===== src/rtl/flag_unit_if.sv =====
// EX-stage to flag unit bundle: ALU result/status and branch request in,
// registered NZCV, zero-detect and branch decision out.
interface flag_unit_if;
  logic [63:0] alu_result;
  logic        alu_carry;
  logic        alu_overflow;
  logic        set_flags;
  logic        stall;
  logic [63:0] cbz_value;
  logic [1:0]  br_type;
  logic        flag_n;
  logic        flag_z;
  logic        flag_c;
  logic        flag_v;
  logic        ex_zero;
  logic        branch_taken;

  modport master (
    output alu_result, alu_carry, alu_overflow, set_flags, stall, cbz_value, br_type,
    input  flag_n, flag_z, flag_c, flag_v, ex_zero, branch_taken
  );

  modport slave (
    input  alu_result, alu_carry, alu_overflow, set_flags, stall, cbz_value, br_type,
    output flag_n, flag_z, flag_c, flag_v, ex_zero, branch_taken
  );
endinterface


===== src/rtl/flag_unit.sv =====
// NZCV flag register with EX->branch forwarding, zero detection via 64-bit
// AND-reduction of inverted operands, and branch-taken resolution.
module and_reduce64 (
  input  logic [63:0] din,
  output logic        all_ones
);
  assign all_ones = &din;
endmodule

module flag_unit #(
  parameter int WIDTH = 64  // only 64 is valid: the zero-detect instances are fixed width
) (
  input  logic      clk,
  input  logic      reset,
  flag_unit_if.slave bus
);
  typedef enum logic [1:0] {
    BR_NONE   = 2'b00,
    BR_LT     = 2'b01,
    BR_CBZ    = 2'b10,
    BR_ALWAYS = 2'b11
  } br_e;

  typedef struct packed {
    logic n;
    logic z;
    logic c;
    logic v;
  } nzcv_t;

  nzcv_t       flags_q;
  logic [63:0] alu_inv;
  logic [63:0] cbz_inv;
  logic        ex_zero;
  logic        cbz_zero;
  logic        write_en;
  logic        eff_n;
  logic        eff_v;
  logic        branch_taken;

  assign alu_inv = ~bus.alu_result;
  assign cbz_inv = ~bus.cbz_value;

  and_reduce64 u_ex_zero  (.din(alu_inv), .all_ones(ex_zero));
  and_reduce64 u_cbz_zero (.din(cbz_inv), .all_ones(cbz_zero));

  // A stalled flag-setting instruction neither writes nor forwards.
  assign write_en = bus.set_flags & ~bus.stall;

  // NOTE: sequential state uses non-blocking assignments so every register
  // samples pre-edge values regardless of process ordering.
  always_ff @(posedge clk or posedge reset) begin
    if (reset) begin
      flags_q <= '0;
    end else if (write_en) begin
      flags_q <= '{n: bus.alu_result[WIDTH-1], z: ex_zero,
                   c: bus.alu_carry,           v: bus.alu_overflow};
    end
  end

  assign eff_n = write_en ? bus.alu_result[WIDTH-1] : flags_q.n;
  assign eff_v = write_en ? bus.alu_overflow        : flags_q.v;

  // NOTE: default assignment first so no path through the case infers a latch.
  always_comb begin
    branch_taken = 1'b0;
    case (br_e'(bus.br_type))
      BR_NONE:   branch_taken = 1'b0;
      BR_LT:     branch_taken = eff_n ^ eff_v;
      BR_CBZ:    branch_taken = cbz_zero;
      BR_ALWAYS: branch_taken = 1'b1;
      default:   branch_taken = 1'b0;
    endcase
  end

  assign bus.flag_n       = flags_q.n;
  assign bus.flag_z       = flags_q.z;
  assign bus.flag_c       = flags_q.c;
  assign bus.flag_v       = flags_q.v;
  assign bus.ex_zero      = ex_zero;
  assign bus.branch_taken = branch_taken;
endmodule


===== src/flat_wrapper.sv =====
// flat-port wrapper written by rule: the top's interface ports become plain ports
module flag_unit_flat 
#(
  parameter int WIDTH = 64                                                                
)
  (clk, reset, bus_alu_result, bus_alu_carry, bus_alu_overflow, bus_set_flags, bus_stall, bus_cbz_value, bus_br_type, bus_flag_n, bus_flag_z, bus_flag_c, bus_flag_v, bus_ex_zero, bus_branch_taken);
  flag_unit_if bus_i ();
  input  logic clk;
  input  logic reset;
  input wire logic [$bits(bus_i.alu_result)-1:0] bus_alu_result;
  input wire logic [$bits(bus_i.alu_carry)-1:0] bus_alu_carry;
  input wire logic [$bits(bus_i.alu_overflow)-1:0] bus_alu_overflow;
  input wire logic [$bits(bus_i.set_flags)-1:0] bus_set_flags;
  input wire logic [$bits(bus_i.stall)-1:0] bus_stall;
  input wire logic [$bits(bus_i.cbz_value)-1:0] bus_cbz_value;
  input wire logic [$bits(bus_i.br_type)-1:0] bus_br_type;
  output wire logic [$bits(bus_i.flag_n)-1:0] bus_flag_n;
  output wire logic [$bits(bus_i.flag_z)-1:0] bus_flag_z;
  output wire logic [$bits(bus_i.flag_c)-1:0] bus_flag_c;
  output wire logic [$bits(bus_i.flag_v)-1:0] bus_flag_v;
  output wire logic [$bits(bus_i.ex_zero)-1:0] bus_ex_zero;
  output wire logic [$bits(bus_i.branch_taken)-1:0] bus_branch_taken;
  assign bus_i.alu_result = bus_alu_result;
  assign bus_i.alu_carry = bus_alu_carry;
  assign bus_i.alu_overflow = bus_alu_overflow;
  assign bus_i.set_flags = bus_set_flags;
  assign bus_i.stall = bus_stall;
  assign bus_i.cbz_value = bus_cbz_value;
  assign bus_i.br_type = bus_br_type;
  assign bus_flag_n = bus_i.flag_n;
  assign bus_flag_z = bus_i.flag_z;
  assign bus_flag_c = bus_i.flag_c;
  assign bus_flag_v = bus_i.flag_v;
  assign bus_ex_zero = bus_i.ex_zero;
  assign bus_branch_taken = bus_i.branch_taken;
  flag_unit #(.WIDTH(WIDTH)) u_core (.clk(clk), .reset(reset), .bus(bus_i));
endmodule

===== config.mk =====
export PLATFORM = ihp-sg13g2
export DESIGN_NAME = flag_unit_flat
export DESIGN_NICKNAME = d
export VERILOG_FILES = /design/src/rtl/flag_unit_if.sv /design/src/rtl/flag_unit.sv /design/src/flat_wrapper.sv
export SDC_FILE = /design/constraint.sdc
export NUM_CORES = 1
export LEC_CHECK = 0
export ABC_AREA = 1
export BUFFER_PORTS_ARGS = -buffer_cell sg13g2_buf_4
export CAP_MARGIN = 10
export CORE_MARGIN = 20
export CORE_UTILIZATION = 31
export CTS_BUF_LIST = sg13g2_buf_2 sg13g2_buf_4 sg13g2_buf_8
export CTS_CLUSTER_DIAMETER = 60
export DETAILED_ROUTE_END_ITERATION = 12
export PLACE_DENSITY = 0.84
export SLEW_MARGIN = 20
export SYNTH_ARGS = -nofsm -noshare
export SYNTH_HDL_FRONTEND = slang
export SYNTH_SLANG_ARGS = --single-unit

===== constraint.sdc =====
create_clock -name clk -period 0.85 [get_ports clk]
set_clock_uncertainty 0.05 [all_clocks]
set_input_delay 0.1275 -clock clk [delete_from_list [all_inputs] [get_ports clk]]
set_output_delay 0.1275 -clock clk [all_outputs]
set_load 0.1 [all_outputs]

---- After elaboration in Yosys (flattened, before gate mapping) ----
Index checks and enable logic that the tools add are counted.
storage, ports and cells
  output and inout bits ................... 6
  bits of input ports ..................... 136
  word-level logic and storage cells ...... 18
  register bits after elaboration ......... 4
operators by class
  equal/unequal tests ..................... 3
  bitwise operators ....................... 5
  reduce and logical (&&, ||, !) cells .... 3
  muxes and demuxes ....................... 3
operators by type and width
  operator            number
  $not 64->64         2
  $reduce_and 64->1   2
  $eq 2x2->1 const B  2
  $pmux 1 s4          1
  $eq 2x1->1 const B  1
  $logic_not 2->1     1
  $mux 1              2
  $and 1x1->1         1
  $not 1->1           1
  $xor 1x1->1         1

---- Depth between registers and ports, before layout ----
Gate-level depths: netlist (run 1).
  depth after elaboration ................. 5
  depth in mapped cells ................... 8
  mapped depth without buffers ............ 8

---- By module ----
From an unflattened synthesis (run 1), not the netlist that was laid out.
unflattened totals
  cells, all modules ...................... 273
  area total of the unflattened synthesis .. 2177.3 sq um
modules (own cells, without submodules)
  module        sequential area each (sq um)  times used  area an instance (sq um)  cells an instance
  and_reduce64  0.0                           2           555.2                     63
  flag_unit     196.0                         1           1066.9                    147

---- Least setup slack after synthesis (run 1) ----
OpenSTA, ideal clock, no wires.
  kind .................................... register -> output
  from .................................... register u_core.flags_q (netlist bit u_core.bus.flag_n)
  to ...................................... output bus_branch_taken
  stages on the path, launching flop included .. 6
  path buffers ............................ 0
  slack ................................... -527 ps
  data required time ...................... 672 ps
  data arrival time ....................... 1200 ps
  cell sequence ........................... dfrbpq_1 > inv_2 > o21ai_1 > nand3_1 > nand2_1 > nand2_1
between the ends
  cells in the longest elaborated chain, start to end .. 3
RTL lines
  what                    line                text
  start, declared         flag_unit.sv:31     nzcv_t flags_q;
  start signal, assigned  flag_unit.sv:56     flags_q <= '{n: bus.alu_result[WIDTH-1], z: ex_zero,
  $mux 1                  flag_unit.sv:61     assign eff_n = write_en ? bus.alu_result[WIDTH-1] : flags_q.n;
  $xor 1x1->1             flag_unit.sv:69     BR_LT: branch_taken = eff_n ^ eff_v;
  $pmux 1 s4              flag_unit.sv:67     case (br_e'(bus.br_type))
  end, declared           flat_wrapper.sv:22  output wire logic [$bits(bus_i.branch_taken)-1:0] bus_branch_taken;
Every way passes these cells.

---- Final worst setup path (run 1) ----
  from .................................... input bus_alu_result[32]
  to ...................................... output bus_ex_zero
between the ends
  cells in the longest elaborated chain, start to end .. 2
RTL lines
  what               line                text
  start, declared    flat_wrapper.sv:10  input wire logic [$bits(bus_i.alu_result)-1:0] bus_alu_result;
  $not 64->64        flag_unit.sv:41     assign alu_inv = ~bus.alu_result;
  $reduce_and 64->1  flag_unit.sv:7      assign all_ones = &din;
  end, declared      flat_wrapper.sv:21  output wire logic [$bits(bus_i.ex_zero)-1:0] bus_ex_zero;
Every way passes these cells.

==> metrics.md, run 1 <==
| Metric | Value |
|---|---|
| CP endpoint kind | output pin |
| Grt total ovfl | 0 |
| Inserted Clock Buffers | 3 |
| Inst Count DP | 296 |
| Synth area leaders | nor2_1 44%, nand2_1 22%, dfrbpq_1 15% |
| Period utilization | 124% |
| Final setup margin | -0.207 ns |
| Tightest Pin Transition | 0.116 ns |
| Critical path launch point type | input port |
| FILL cells | 57 |
| First-pass GRT wire length | 12.0 mm |
| Top_reg_cell synth | dfrbpq_1 |
| Total wire length | 10.2 mm |
| Drt initial violations | 124 |
| RSZ-0062 raised after global routing | true |
| CP peak stage delay | 0.14 ns |
| I/O pins | 142 |
| Clock root cell | buf_2 |
| Via count | 1659 |
| Final #Nets | 440 |
| TritonCTS clock tree | done |
| TritonRoute pass-1 iters | 4 |
| Peak Freq | 946 MHz |
| Min-Delay Path Depth | 3 |
| Hold Fails Final Rpt | 0 |
| Die X | 105 microns |
| WL Metal4 | 844 microns |
| GR Util All Layers | 10.7% |
| Yosys warns | 1 |
| Final setup viols | 3 |
| Post-DRT Antenna Nets | 0 |
| HPWL Detailed | 7.45 mm |
| CP Cell Sequence | buf_4 > nor2_1 > nand2_1 > nor2_1 > nand2_2 > nor2_2 > and2_2 > buf_16 |
| Tmin final | 1.06 ns |
| Starting density of the core | 33.4% |
| Initial antenna violation count | 0 |
| #FFs+latches synth | 4 |
| Metal2 WL | 6.00 mm |
| Reg-to-Reg Start | u_core.bus.flag_n$_DFFE_PP0P_ |
| Leading area contributor after synthesis | nor2_1 |
| Dpl ws | -0.181 ns |
| Die Ht | 105 microns |
| Worst Hold Class | input port to flip-flop |
| Cts hold-fix bufs | 0 |
| CP required | 0.67 ns |
| Crit-path leading delay family | simple AND/OR/NAND/NOR gates |
| Cell Rows | 16 |
| Lkg Pwr | 70.9 nW |
| Max Used Layer | Metal4 |
| Post-Synthesis Cells | 148 |
| Hold path endpoint | u_core.bus.flag_v$_DFFE_PP0P_ |
| Clock share of power | 11.8% |
| TAP cells | 0 |
| Register area share after synthesis | 15.1% |
| Non-filler instance count after layout | 302 |
| Avg WL per Cell | 33.9 microns |
| Logic pwr share | 60.8% |
| Clk pin slew, worst setup/hold paths | 0.04 ns |
| Most common cell in the synthesized netlist | nor2_1 |
| P_int | 0.738 mW |
| Power density cells | 284 nW/um^2 |
| Critical Path AT | 0.88 ns |
| CP max-delay cell | and2_2 |
| Cell variety after synth | 17 |
| Hold_ws | 0.140 ns |
| Sw frac | 30.5% |
| Via/cell ratio | 5.49 |
| Area of the die | 11000 sq um |
| Placer Congestion | 0.633 |
| Max-Slew Margin vs Limit | 95.4% |
| CTS Buffer Depth | 2 |
| Setup tns final | -0.444 ns |
| Clk sink count | 4 |
| ANT cells | 0 |
| Worst-Skew Late Latency | 0.14 ns |
| H-tree levels | 1 |
| DRC | 0 |
| Final Util | 96.2% |
| Metal3 wire length | 3.40 mm |
| Min-delay src | bus_alu_overflow |
| R2R depth | 3 |
| Average size of a mapped cell | 8.79 sq um |
| Largest net degree at the start of global routing | 5 |
| Area grow syn2layout | 188% |
| Buf+Inv Stages, Crit Path | 2 |
| Failing checks | setup timing |
| Vias in the first global route | 1527 |
| Worst IR Drop VDD | 0.00257 V |
| Commonest cells in the netlist | 78 x nor2_1, 39 x nand2_1, 4 x dfrbpq_1, 4 x o21ai_1 |
| Net Switching | 0.324 mW |
| Seq pwr share | 27.5% |
| Max-fanout violation count | 0 |
| Maxcap violations | 0 |
| Layout cell share with drive strength beyond 1 | 68.5% |
| Pins Over Slew Limit | 0 |
| Syn_nets | 284 |
| Setup CP Type | input port to output pin |
| Outcome | complete, but fails checks |
| Crit path max fanout | 2 |
| Yosys top cell area share | 43.5% |
| Crit. Startpoint | bus_alu_result[32] |
| Worst R2R End | u_core.bus.flag_n$_DFFE_PP0P_ |
| Core area | 3890 sq um |
| CP most frequent cell | nor2_1 |
| I/O Buffers | 141 |
| Synth Cell Area | 1300 sq um |
| FF-to-FF setup slack | 0.25 ns |
kinds of logic after synthesis:
| group | count (synthesis) | synth area share [%] |
|---|---|---|
| buf+inv | 7 | 4.04 |
| mux | 1 | 1.39 |
| compound gates | 6 | 4.60 |
| flops | 4 | 15.1 |
| simple gates | 130 | 74.9 |
sequential cells by signal, indices dropped and copies added, names as in the netlist:
register	count
u_core.bus.flag_c	1
u_core.bus.flag_z	1
u_core.bus.flag_v	1
u_core.bus.flag_n	1
metal layers:
metal | GRT usage (%) | vias to the layer above
Metal3 | 12.8 | 101
Metal1 | - | 767
Metal5 | 0 | -
Metal2 | 31.2 | 791
Metal4 | 1.45 | 0
through the flow:
stage	cell area [sq um]	total power, mW
floorplan	1310	0.448
global placement	3410	0.820
detailed placement	3410	0.843
CTS	3580	0.984
global route	3740	1.09
finish	3740	1.06
layout by cell type (no fill, tap or decap), types with 2 or more instances in the layout:
cell	count
buf_4	136
nor2_1	43
nor2_2	37
nand2_1	24
nand2_2	15
buf_1	10
o21ai_1	4
inv_4	3
nand3_1	3
inv_1	3
buf_2	3
buf_8	3
a21oi_2	2
nand2b_1	2
nand4_1	2
buf_16	2
dfrbpq_1	2
dfrbpq_2	2
cell type report:
class / count / area (sq um) / area share, %
flip-flops and latches: 4 / 200 / 5.33
inverters: 7 / 56.2 / 1.50
clock buffers: 3 / 27.2 / 0.727
repair buffers: 151 / 2210 / 59.0
multi-input cells: 137 / 1250 / 33.4
how the worst max path moves through the flow:
stage,end,cells past startpoint
2_1_floorplan,bus_branch_taken,5
3_3_place_gp,bus_branch_taken,9
3_5_place_dp,bus_branch_taken,9
4_1_cts,bus_branch_taken,7
5_1_grt,bus_branch_taken,6
6_report,bus_ex_zero,8
power by group through the flow:
stage	logic, mW	clock network, mW	registers (mW)
2_1_floorplan	0.0945	0	0.353
3_3_place_gp	0.531	0	0.290
3_5_place_dp	0.553	0	0.290
4_1_cts	0.577	0.118	0.289
5_1_grt	0.672	0.130	0.292
6_report	0.645	0.125	0.292
worst min-delay path: cells and delay by family:
kind | cells | cell delay, ns
AO/OA/AOI/OAI | 1 | 0.05
AND/OR/NAND/NOR | 1 | 0.05
buffers and inverters | 1 | 0.07
repair_timing:
item / CTS / global route
pin swaps: 22 / 24
setup endpoints to repair: 2 / 3
gates resized for setup: 25 / 35
setup buffers: 3 / 2
(Power assumes the default switching activity.)
==> run 2: changes to the inputs <==
--- a/config.mk
+++ b/config.mk
@@ -13,7 +13,7 @@
 export CTS_BUF_LIST = sg13g2_buf_2 sg13g2_buf_4 sg13g2_buf_8
 export CTS_CLUSTER_DIAMETER = 60
 export DETAILED_ROUTE_END_ITERATION = 12
-export PLACE_DENSITY = 0.84
+export PLACE_DENSITY = 0.95
 export SLEW_MARGIN = 20
 export SYNTH_ARGS = -nofsm -noshare
 export SYNTH_HDL_FRONTEND = slang
==> run 2 against run 1 <==
Compared with the run above:
- critical endpoint is now bus_branch_taken
- largest power group unchanged
- total power rose by 3.8%
- non-clock buffer count rose by 1
- wire length rose by 9.2%
- the run still ends with setup timing unresolved
- largest cell class unchanged
- die area did not move
- register-to-register slack improved by 0.03 ns
- sequential share of layout area barely moved
- worst setup slack got worse by 0.054 ns
- flip-flop and latch count did not move
- core utilization rose by 0.75 points
==> metrics.md, run 2 (synthesis results as in run 1) <==
| Metric | Value |
|---|---|
| RSZ-0062 raised after global routing | true |
| Outcome | complete, but fails checks |
| Final setup viols | 3 |
| Period utilization | 131% |
| Final #Nets | 441 |
| HPWL Detailed | 6.98 mm |
| Hold Fails Final Rpt | 0 |
| Clk pin slew, worst setup/hold paths | 0.04 ns |
| Total wire length | 11.2 mm |
| Cts hold-fix bufs | 0 |
| I/O Buffers | 141 |
| Lkg Pwr | 72.1 nW |
| First-pass GRT wire length | 13.5 mm |
| Inserted Clock Buffers | 3 |
| Final setup margin | -0.261 ns |
| Drt initial violations | 181 |
| WL Metal4 | 1.46 mm |
| CTS Buffer Depth | 2 |
| CP required | 0.67 ns |
| Die Ht | 105 microns |
| Initial antenna violation count | 0 |
| Failing checks | setup timing |
| Sequential cell area | 200 sq um |
| Maxcap violations | 0 |
| Pins Over Slew Limit | 0 |
| Area after DPL | 3410 sq um |
| H-tree levels | 1 |
| FILL cells | 47 |
| ANT cells | 0 |
| Avg WL per Cell | 36.8 microns |
| Most frequent cells in the layout | 136 x buf_4, 41 x nor2_2, 39 x nor2_1, 23 x nand2_1, 16 x nand2_2 |
| TritonCTS clock tree | done |
| Power density cells | 292 nW/um^2 |
| Vias in the first global route | 1674 |
| Worst IR Drop VDD | 0.00338 V |
| Tightest Pin Transition | 0.186 ns |
| Metal2 WL | 5.87 mm |
| Clk sink count | 4 |
| Clock root cell | buf_2 |
| Area of the multi-input gates | 1260 sq um |
| Largest net degree at the start of global routing | 6 |
| I/O pins | 142 |
| Grt total ovfl | 0 |
| Max-Slew Margin vs Limit | 92.6% |
| Tmin final | 1.11 ns |
| Most common cell after layout, fill and taps aside | buf_4 |
| Core area | 3890 sq um |
| Peak Freq | 900 MHz |
| Dpl ws | -0.181 ns |
| Placer Congestion | 0.628 |
| Layout cell share with drive strength beyond 1 | 70.1% |
| Crit path max fanout | 1 |
| Post-route design area | 3770 sq um |
| Max-fanout violation count | 0 |
| Metal3 wire length | 3.86 mm |
| DRC | 0 |
| Via count | 1826 |
| Cell Rows | 16 |
| Critical Path AT | 0.93 ns |
| Setup CP Type | input port to output pin |
| Die X | 105 microns |
| Worst-Skew Late Latency | 0.14 ns |
| Area of the die | 11000 sq um |
| GR Util All Layers | 11.9% |
| Via/cell ratio | 6.01 |
| Worst Hold Class | input port to flip-flop |
| Area grow syn2layout | 190% |
| Starting density of the core | 33.4% |
| TAP cells | 0 |
| TritonRoute pass-1 iters | 4 |
| Post-DRT Antenna Nets | 0 |
| CP endpoint kind | output pin |
| Critical path launch point type | input port |
==> run 2: changes by cell type in the layout (fill, tap and decap cells not counted), sizes merged <==
cell / before / now
buf: 154 / 156
==> run 2: through the flow <==
| stage | std cells | hold WS [ns] | power, mW | setup TNS, ns | utilization (%) |
|---|---|---|---|---|---|
| after global routing | 304 | 0.132 | 1.14 | -0.650 | 97.0 |
| after floorplan | 148 | 0.177 | 0.448 | -0.168 | - |
| after CTS | 303 | 0.121 | 1.01 | -0.174 | 93.4 |
| final | 304 | 0.129 | 1.10 | -0.467 | 97.0 |
| after detailed placement | 296 | 0.235 | 0.835 | -0.393 | 87.6 |
| after global placement | 296 | 0.240 | 0.821 | -0.280 | 87.6 |
==> run 2: path summary, 6_finish.rpt <==
check	from	end	slack [ns]	cells past startpoint
max	bus_cbz_value[8]	bus_branch_taken	-0.26	9
min	bus_alu_carry	u_core.bus.flag_c$_DFFE_PP0P_	0.13	2
max reg2reg	u_core.bus.flag_n$_DFFE_PP0P_	u_core.bus.flag_n$_DFFE_PP0P_	0.28	3
min reg2reg	u_core.bus.flag_z$_DFFE_PP0P_	u_core.bus.flag_z$_DFFE_PP0P_	0.28	2
max in group asynchronous	reset	u_core.bus.flag_v$_DFFE_PP0P_	0.52	2
min in group asynchronous	reset	u_core.bus.flag_c$_DFFE_PP0P_	0.21	2
==> run 2: layer usage <==
layer,up-vias,part of all wire [%],global-route usage [%]
Metal5,-,0.018,0
Metal4,2,13,1.13
Metal3,182,34,15.4
Metal2,873,52,34.0
Metal1,769,-,-
==> run 2: what timing repair did <==
action                                  in CTS  in global routing
resized for setup                           36                 29
pin swaps                                   25                 23
cloned                                       0                  0
endpoints found under the setup margin       2                  3
setup buffers                                3                  4
==> run 2: report_power, final <==
group | switching (mW) | internal, mW
Sequential | 0.0113 | 0.278
Combinational | 0.269 | 0.390
Clock | 0.0617 | 0.0915
Total | 0.342 | 0.760
==> run 2: cell type report <==
type | instances | area share, %
inverter | 7 | 1.49
clock buffer | 4 | 0.962
multi-input combinational | 137 | 33.5
sequential | 4 | 5.29
timing repair buffer | 152 | 58.8
==> run 2: worst max-delay path: stages <==
cell and delay (ns):
buf_4 0.06, nor2_1 0.12, nand2_1 0.12, nor2_1 0.07
nand2_1 0.08, nor2_1 0.08, nand3_1 0.10, nand2_2 0.07
buf_8 0.11
==> run 3: changes to the inputs <==
--- a/config.mk
+++ b/config.mk
@@ -5,11 +5,10 @@
 export SDC_FILE = /design/constraint.sdc
 export NUM_CORES = 1
 export LEC_CHECK = 0
-export ABC_AREA = 1
 export BUFFER_PORTS_ARGS = -buffer_cell sg13g2_buf_4
 export CAP_MARGIN = 10
 export CORE_MARGIN = 20
-export CORE_UTILIZATION = 31
+export CORE_UTILIZATION = 34
 export CTS_BUF_LIST = sg13g2_buf_2 sg13g2_buf_4 sg13g2_buf_8
 export CTS_CLUSTER_DIAMETER = 60
 export DETAILED_ROUTE_END_ITERATION = 12
@@ -17,4 +16,5 @@
 export SLEW_MARGIN = 20
 export SYNTH_ARGS = -nofsm -noshare
 export SYNTH_HDL_FRONTEND = slang
+export SYNTH_HIERARCHICAL = 1
 export SYNTH_SLANG_ARGS = --single-unit
==> run 3 against run 2 <==
Compared with the run above:
- the flow still finishes with violations (setup timing)
- area after synthesis grew 17%
- wire length shrank 7.1%
- maximum frequency down 9.6%
- register-to-register slack better by 0.07 ns
- largest power group unchanged
- critical path type unchanged
- core utilization decreased by 2.9 points
- clock power is 9.8% lower
- non-clock buffer count decreased by 8
- critical path depth shrank 1
- sequential share of layout area shrank 0.34 points
- global-route usage fell by 1.8 points
- total power is 3.3% higher
- die area is 4.2% higher
==> metrics.md, run 3 <==
| Metric | Value |
|---|---|
| Worst IR Drop VDD | 0.00287 V |
| Final Util | 94.0% |
| Most common cell after layout, fill and taps aside | buf_4 |
| Die X | 107 microns |
| Outcome | complete, but fails checks |
| Synth area leaders | inv_1 46%, nand4_1 23%, dfrbpq_1 13% |
| Tightest Pin Transition | 0.173 ns |
| Grt total ovfl | 0 |
| Lkg Pwr | 79.3 nW |
| Final setup margin | -0.379 ns |
| TritonCTS clock tree | done |
| Area grow syn2layout | 165% |
| Worst-Skew Late Latency | 0.13 ns |
| Peak Freq | 814 MHz |
| Inserted Clock Buffers | 3 |
| Yosys top cell area share | 46.1% |
| Dpl ws | -0.341 ns |
| Logic pwr share | 62.2% |
| Total wire length | 10.4 mm |
| Post-Synthesis Cells | 186 |
| Avg WL per Cell | 31.1 microns |
| GR Util Metal2 | 28.4% |
| Initial antenna violation count | 0 |
| Max-fanout violation count | 0 |
| Clock share of power | 12.1% |
| Pins Over Slew Limit | 0 |
| First-pass GRT wire length | 11.9 mm |
| I/O pins | 142 |
| XOR/XNOR Fraction of Synth Area | 1.90% |
| CTS Buffer Depth | 2 |
| #FFs+latches synth | 4 |
| Net Switching | 0.333 mW |
| CP max-delay cell | and4_1 |
| GR Util Metal4 | 0.481% |
| I/O Buffers | 141 |
| Register area share after synthesis | 12.9% |
| Cell variety after synth | 11 |
| CP peak stage delay | 0.20 ns |
| Worst Hold Class | input port to flip-flop |
| Critical Path AT | 1.05 ns |
| Clk sink count | 4 |
| Sw frac | 29.3% |
| Maxcap violations | 0 |
| Gr busiest metal | Metal2 |
| TritonRoute pass-1 iters | 4 |
| Final setup viols | 3 |
| FF-to-FF setup slack | 0.35 ns |
| Setup CP Type | input port to output pin |
| Simple-gate portion of the synthesized area | 33.3% |
| TAP cells | 0 |
| Starting density of the core | 35.5% |
| Clock root cell | buf_2 |
| Hold Fails Final Rpt | 0 |
| Cts hold-fix bufs | 0 |
| CP endpoint kind | output pin |
| Yosys warns | 6 |
| Routing usage on Metal3 | 13.9% |
| Multiplexer share of the synthesized area | 5.24% |
| Critical path launch point type | input port |
| Most common cell in the synthesized netlist | inv_1 |
| Combinational family with the most area after synthesis | buffers and inverters |
| Clk pin slew, worst setup/hold paths | 0.03 ns |
| ANT cells | 0 |
| H-tree levels | 1 |
| Buf+Inv Stages, Crit Path | 3 |
| Failing checks | setup timing |
| FILL cells | 90 |
| Synth Cell Area | 1520 sq um |
| Via count | 1817 |
| Post-DRT Antenna Nets | 0 |
| Leading area contributor after synthesis | inv_1 |
| CP Cell Sequence | buf_4 > inv_1 > nand4_1 > nor4_2 > and4_1 > o21ai_1 > nand3_1 > buf_8 |
| Via/cell ratio | 5.44 |
| P_int | 0.805 mW |
| Setup tns final | -0.788 ns |
| Period utilization | 145% |
| Die Ht | 107 microns |
| CP required | 0.67 ns |
| Compound-Gate Fraction of Synth Area | 0.595% |
| Layout cell share with drive strength beyond 1 | 55.4% |
| RSZ-0062 raised after global routing | true |
| Crit-path leading delay family | simple AND/OR/NAND/NOR gates |
| Max-Slew Margin vs Limit | 93.1% |
| Final #Nets | 471 |
| Power density cells | 282 nW/um^2 |
| Top_reg_cell synth | dfrbpq_1 |
| Placer Congestion | 0.614 |
| Crit path max fanout | 1 |
| Core area | 4290 sq um |
| Area of the die | 11400 sq um |
| Vias in the first global route | 1549 |
| Average size of a mapped cell | 8.19 sq um |
| Syn_nets | 322 |
| Most frequent cells in the layout | 131 x buf_4, 105 x inv_1, 32 x nand4_1, 15 x inv_2, 7 x nor4_2 |
| Tmin final | 1.23 ns |
| Largest net degree at the start of global routing | 5 |
| Cell Rows | 17 |
| HPWL Detailed | 7.21 mm |
| DRC | 0 |
| GR Util All Layers | 10.2% |
| Drt initial violations | 160 |
| Seq pwr share | 25.7% |
| Commonest cells in the netlist | 129 x inv_1, 32 x nand4_1, 8 x nor4_1 |
run 3: path summary, 6_finish.rpt:
check	from	to	cells after the start
min reg2reg	u_core/bus.flag_z$_DFFE_PP0P_	u_core/bus.flag_z$_DFFE_PP0P_	1
max reg2reg	u_core/bus.flag_c$_DFFE_PP0P_	u_core/bus.flag_c$_DFFE_PP0P_	1
min in group asynchronous	reset	u_core/bus.flag_z$_DFFE_PP0P_	2
max in group asynchronous	reset	u_core/bus.flag_n$_DFFE_PP0P_	2
max	bus_cbz_value[23]	bus_branch_taken	8
min	bus_alu_carry	u_core/bus.flag_c$_DFFE_PP0P_	2
run 3: what timing repair did:
action / CTS / global route
setup endpoints to repair: 3 / 3
gates cloned: 0 / 0
setup buffers: 1 / 1
gates resized for setup: 28 / 20
pin swaps: 17 / 14
run 3: routing by layer:
metal / wire (microns) / vias to the layer above
Metal3: 3830 / 125
Metal1: - / 821
Metal4: 1180 / 0
Metal2: 5390 / 871
Metal5: 0 / -
run 3: through the flow:
step                area (sq um)  instances  hold WS [ns]  total power, mW
floorplan                   1560        186         0.216            0.496
global placement            3630        330         0.285            0.880
detailed placement          3630        330         0.285            0.894
CTS                         3860        334         0.148             1.07
global route                4030        334         0.152             1.19
finish                      4030        334         0.162             1.14
run 3: area by class of cell:
cell class	instances	area [sq um]	share of cell area [%]
Sequential cell	4	200	4.95
Timing Repair Buffer	144	2290	56.8
Inverter	129	800	19.8
Clock buffer	4	36.3	0.900
Multi-Input combinational cell	53	704	17.5
run 3: power groups by stage:
| stage | logic, mW | registers [mW] | clock network, mW |
|---|---|---|---|
| finish | 0.708 | 0.292 | 0.138 |
| global route | 0.739 | 0.294 | 0.152 |
| detailed placement | 0.600 | 0.293 | 0 |
| global placement | 0.587 | 0.294 | 0 |
| CTS | 0.640 | 0.291 | 0.141 |
| floorplan | 0.135 | 0.362 | 0 |
run 3: logic make-up (layout without fill, tap and decap cells):
family | count (synthesis) | count (layout)
DFF | 4 | 4
AOI/OAI and AO/OA | 1 | 1
muxes | 4 | 4
xor gates and xnor gates | 2 | 2
buffers and inverters | 129 | 277
and+or+nand+nor | 46 | 46
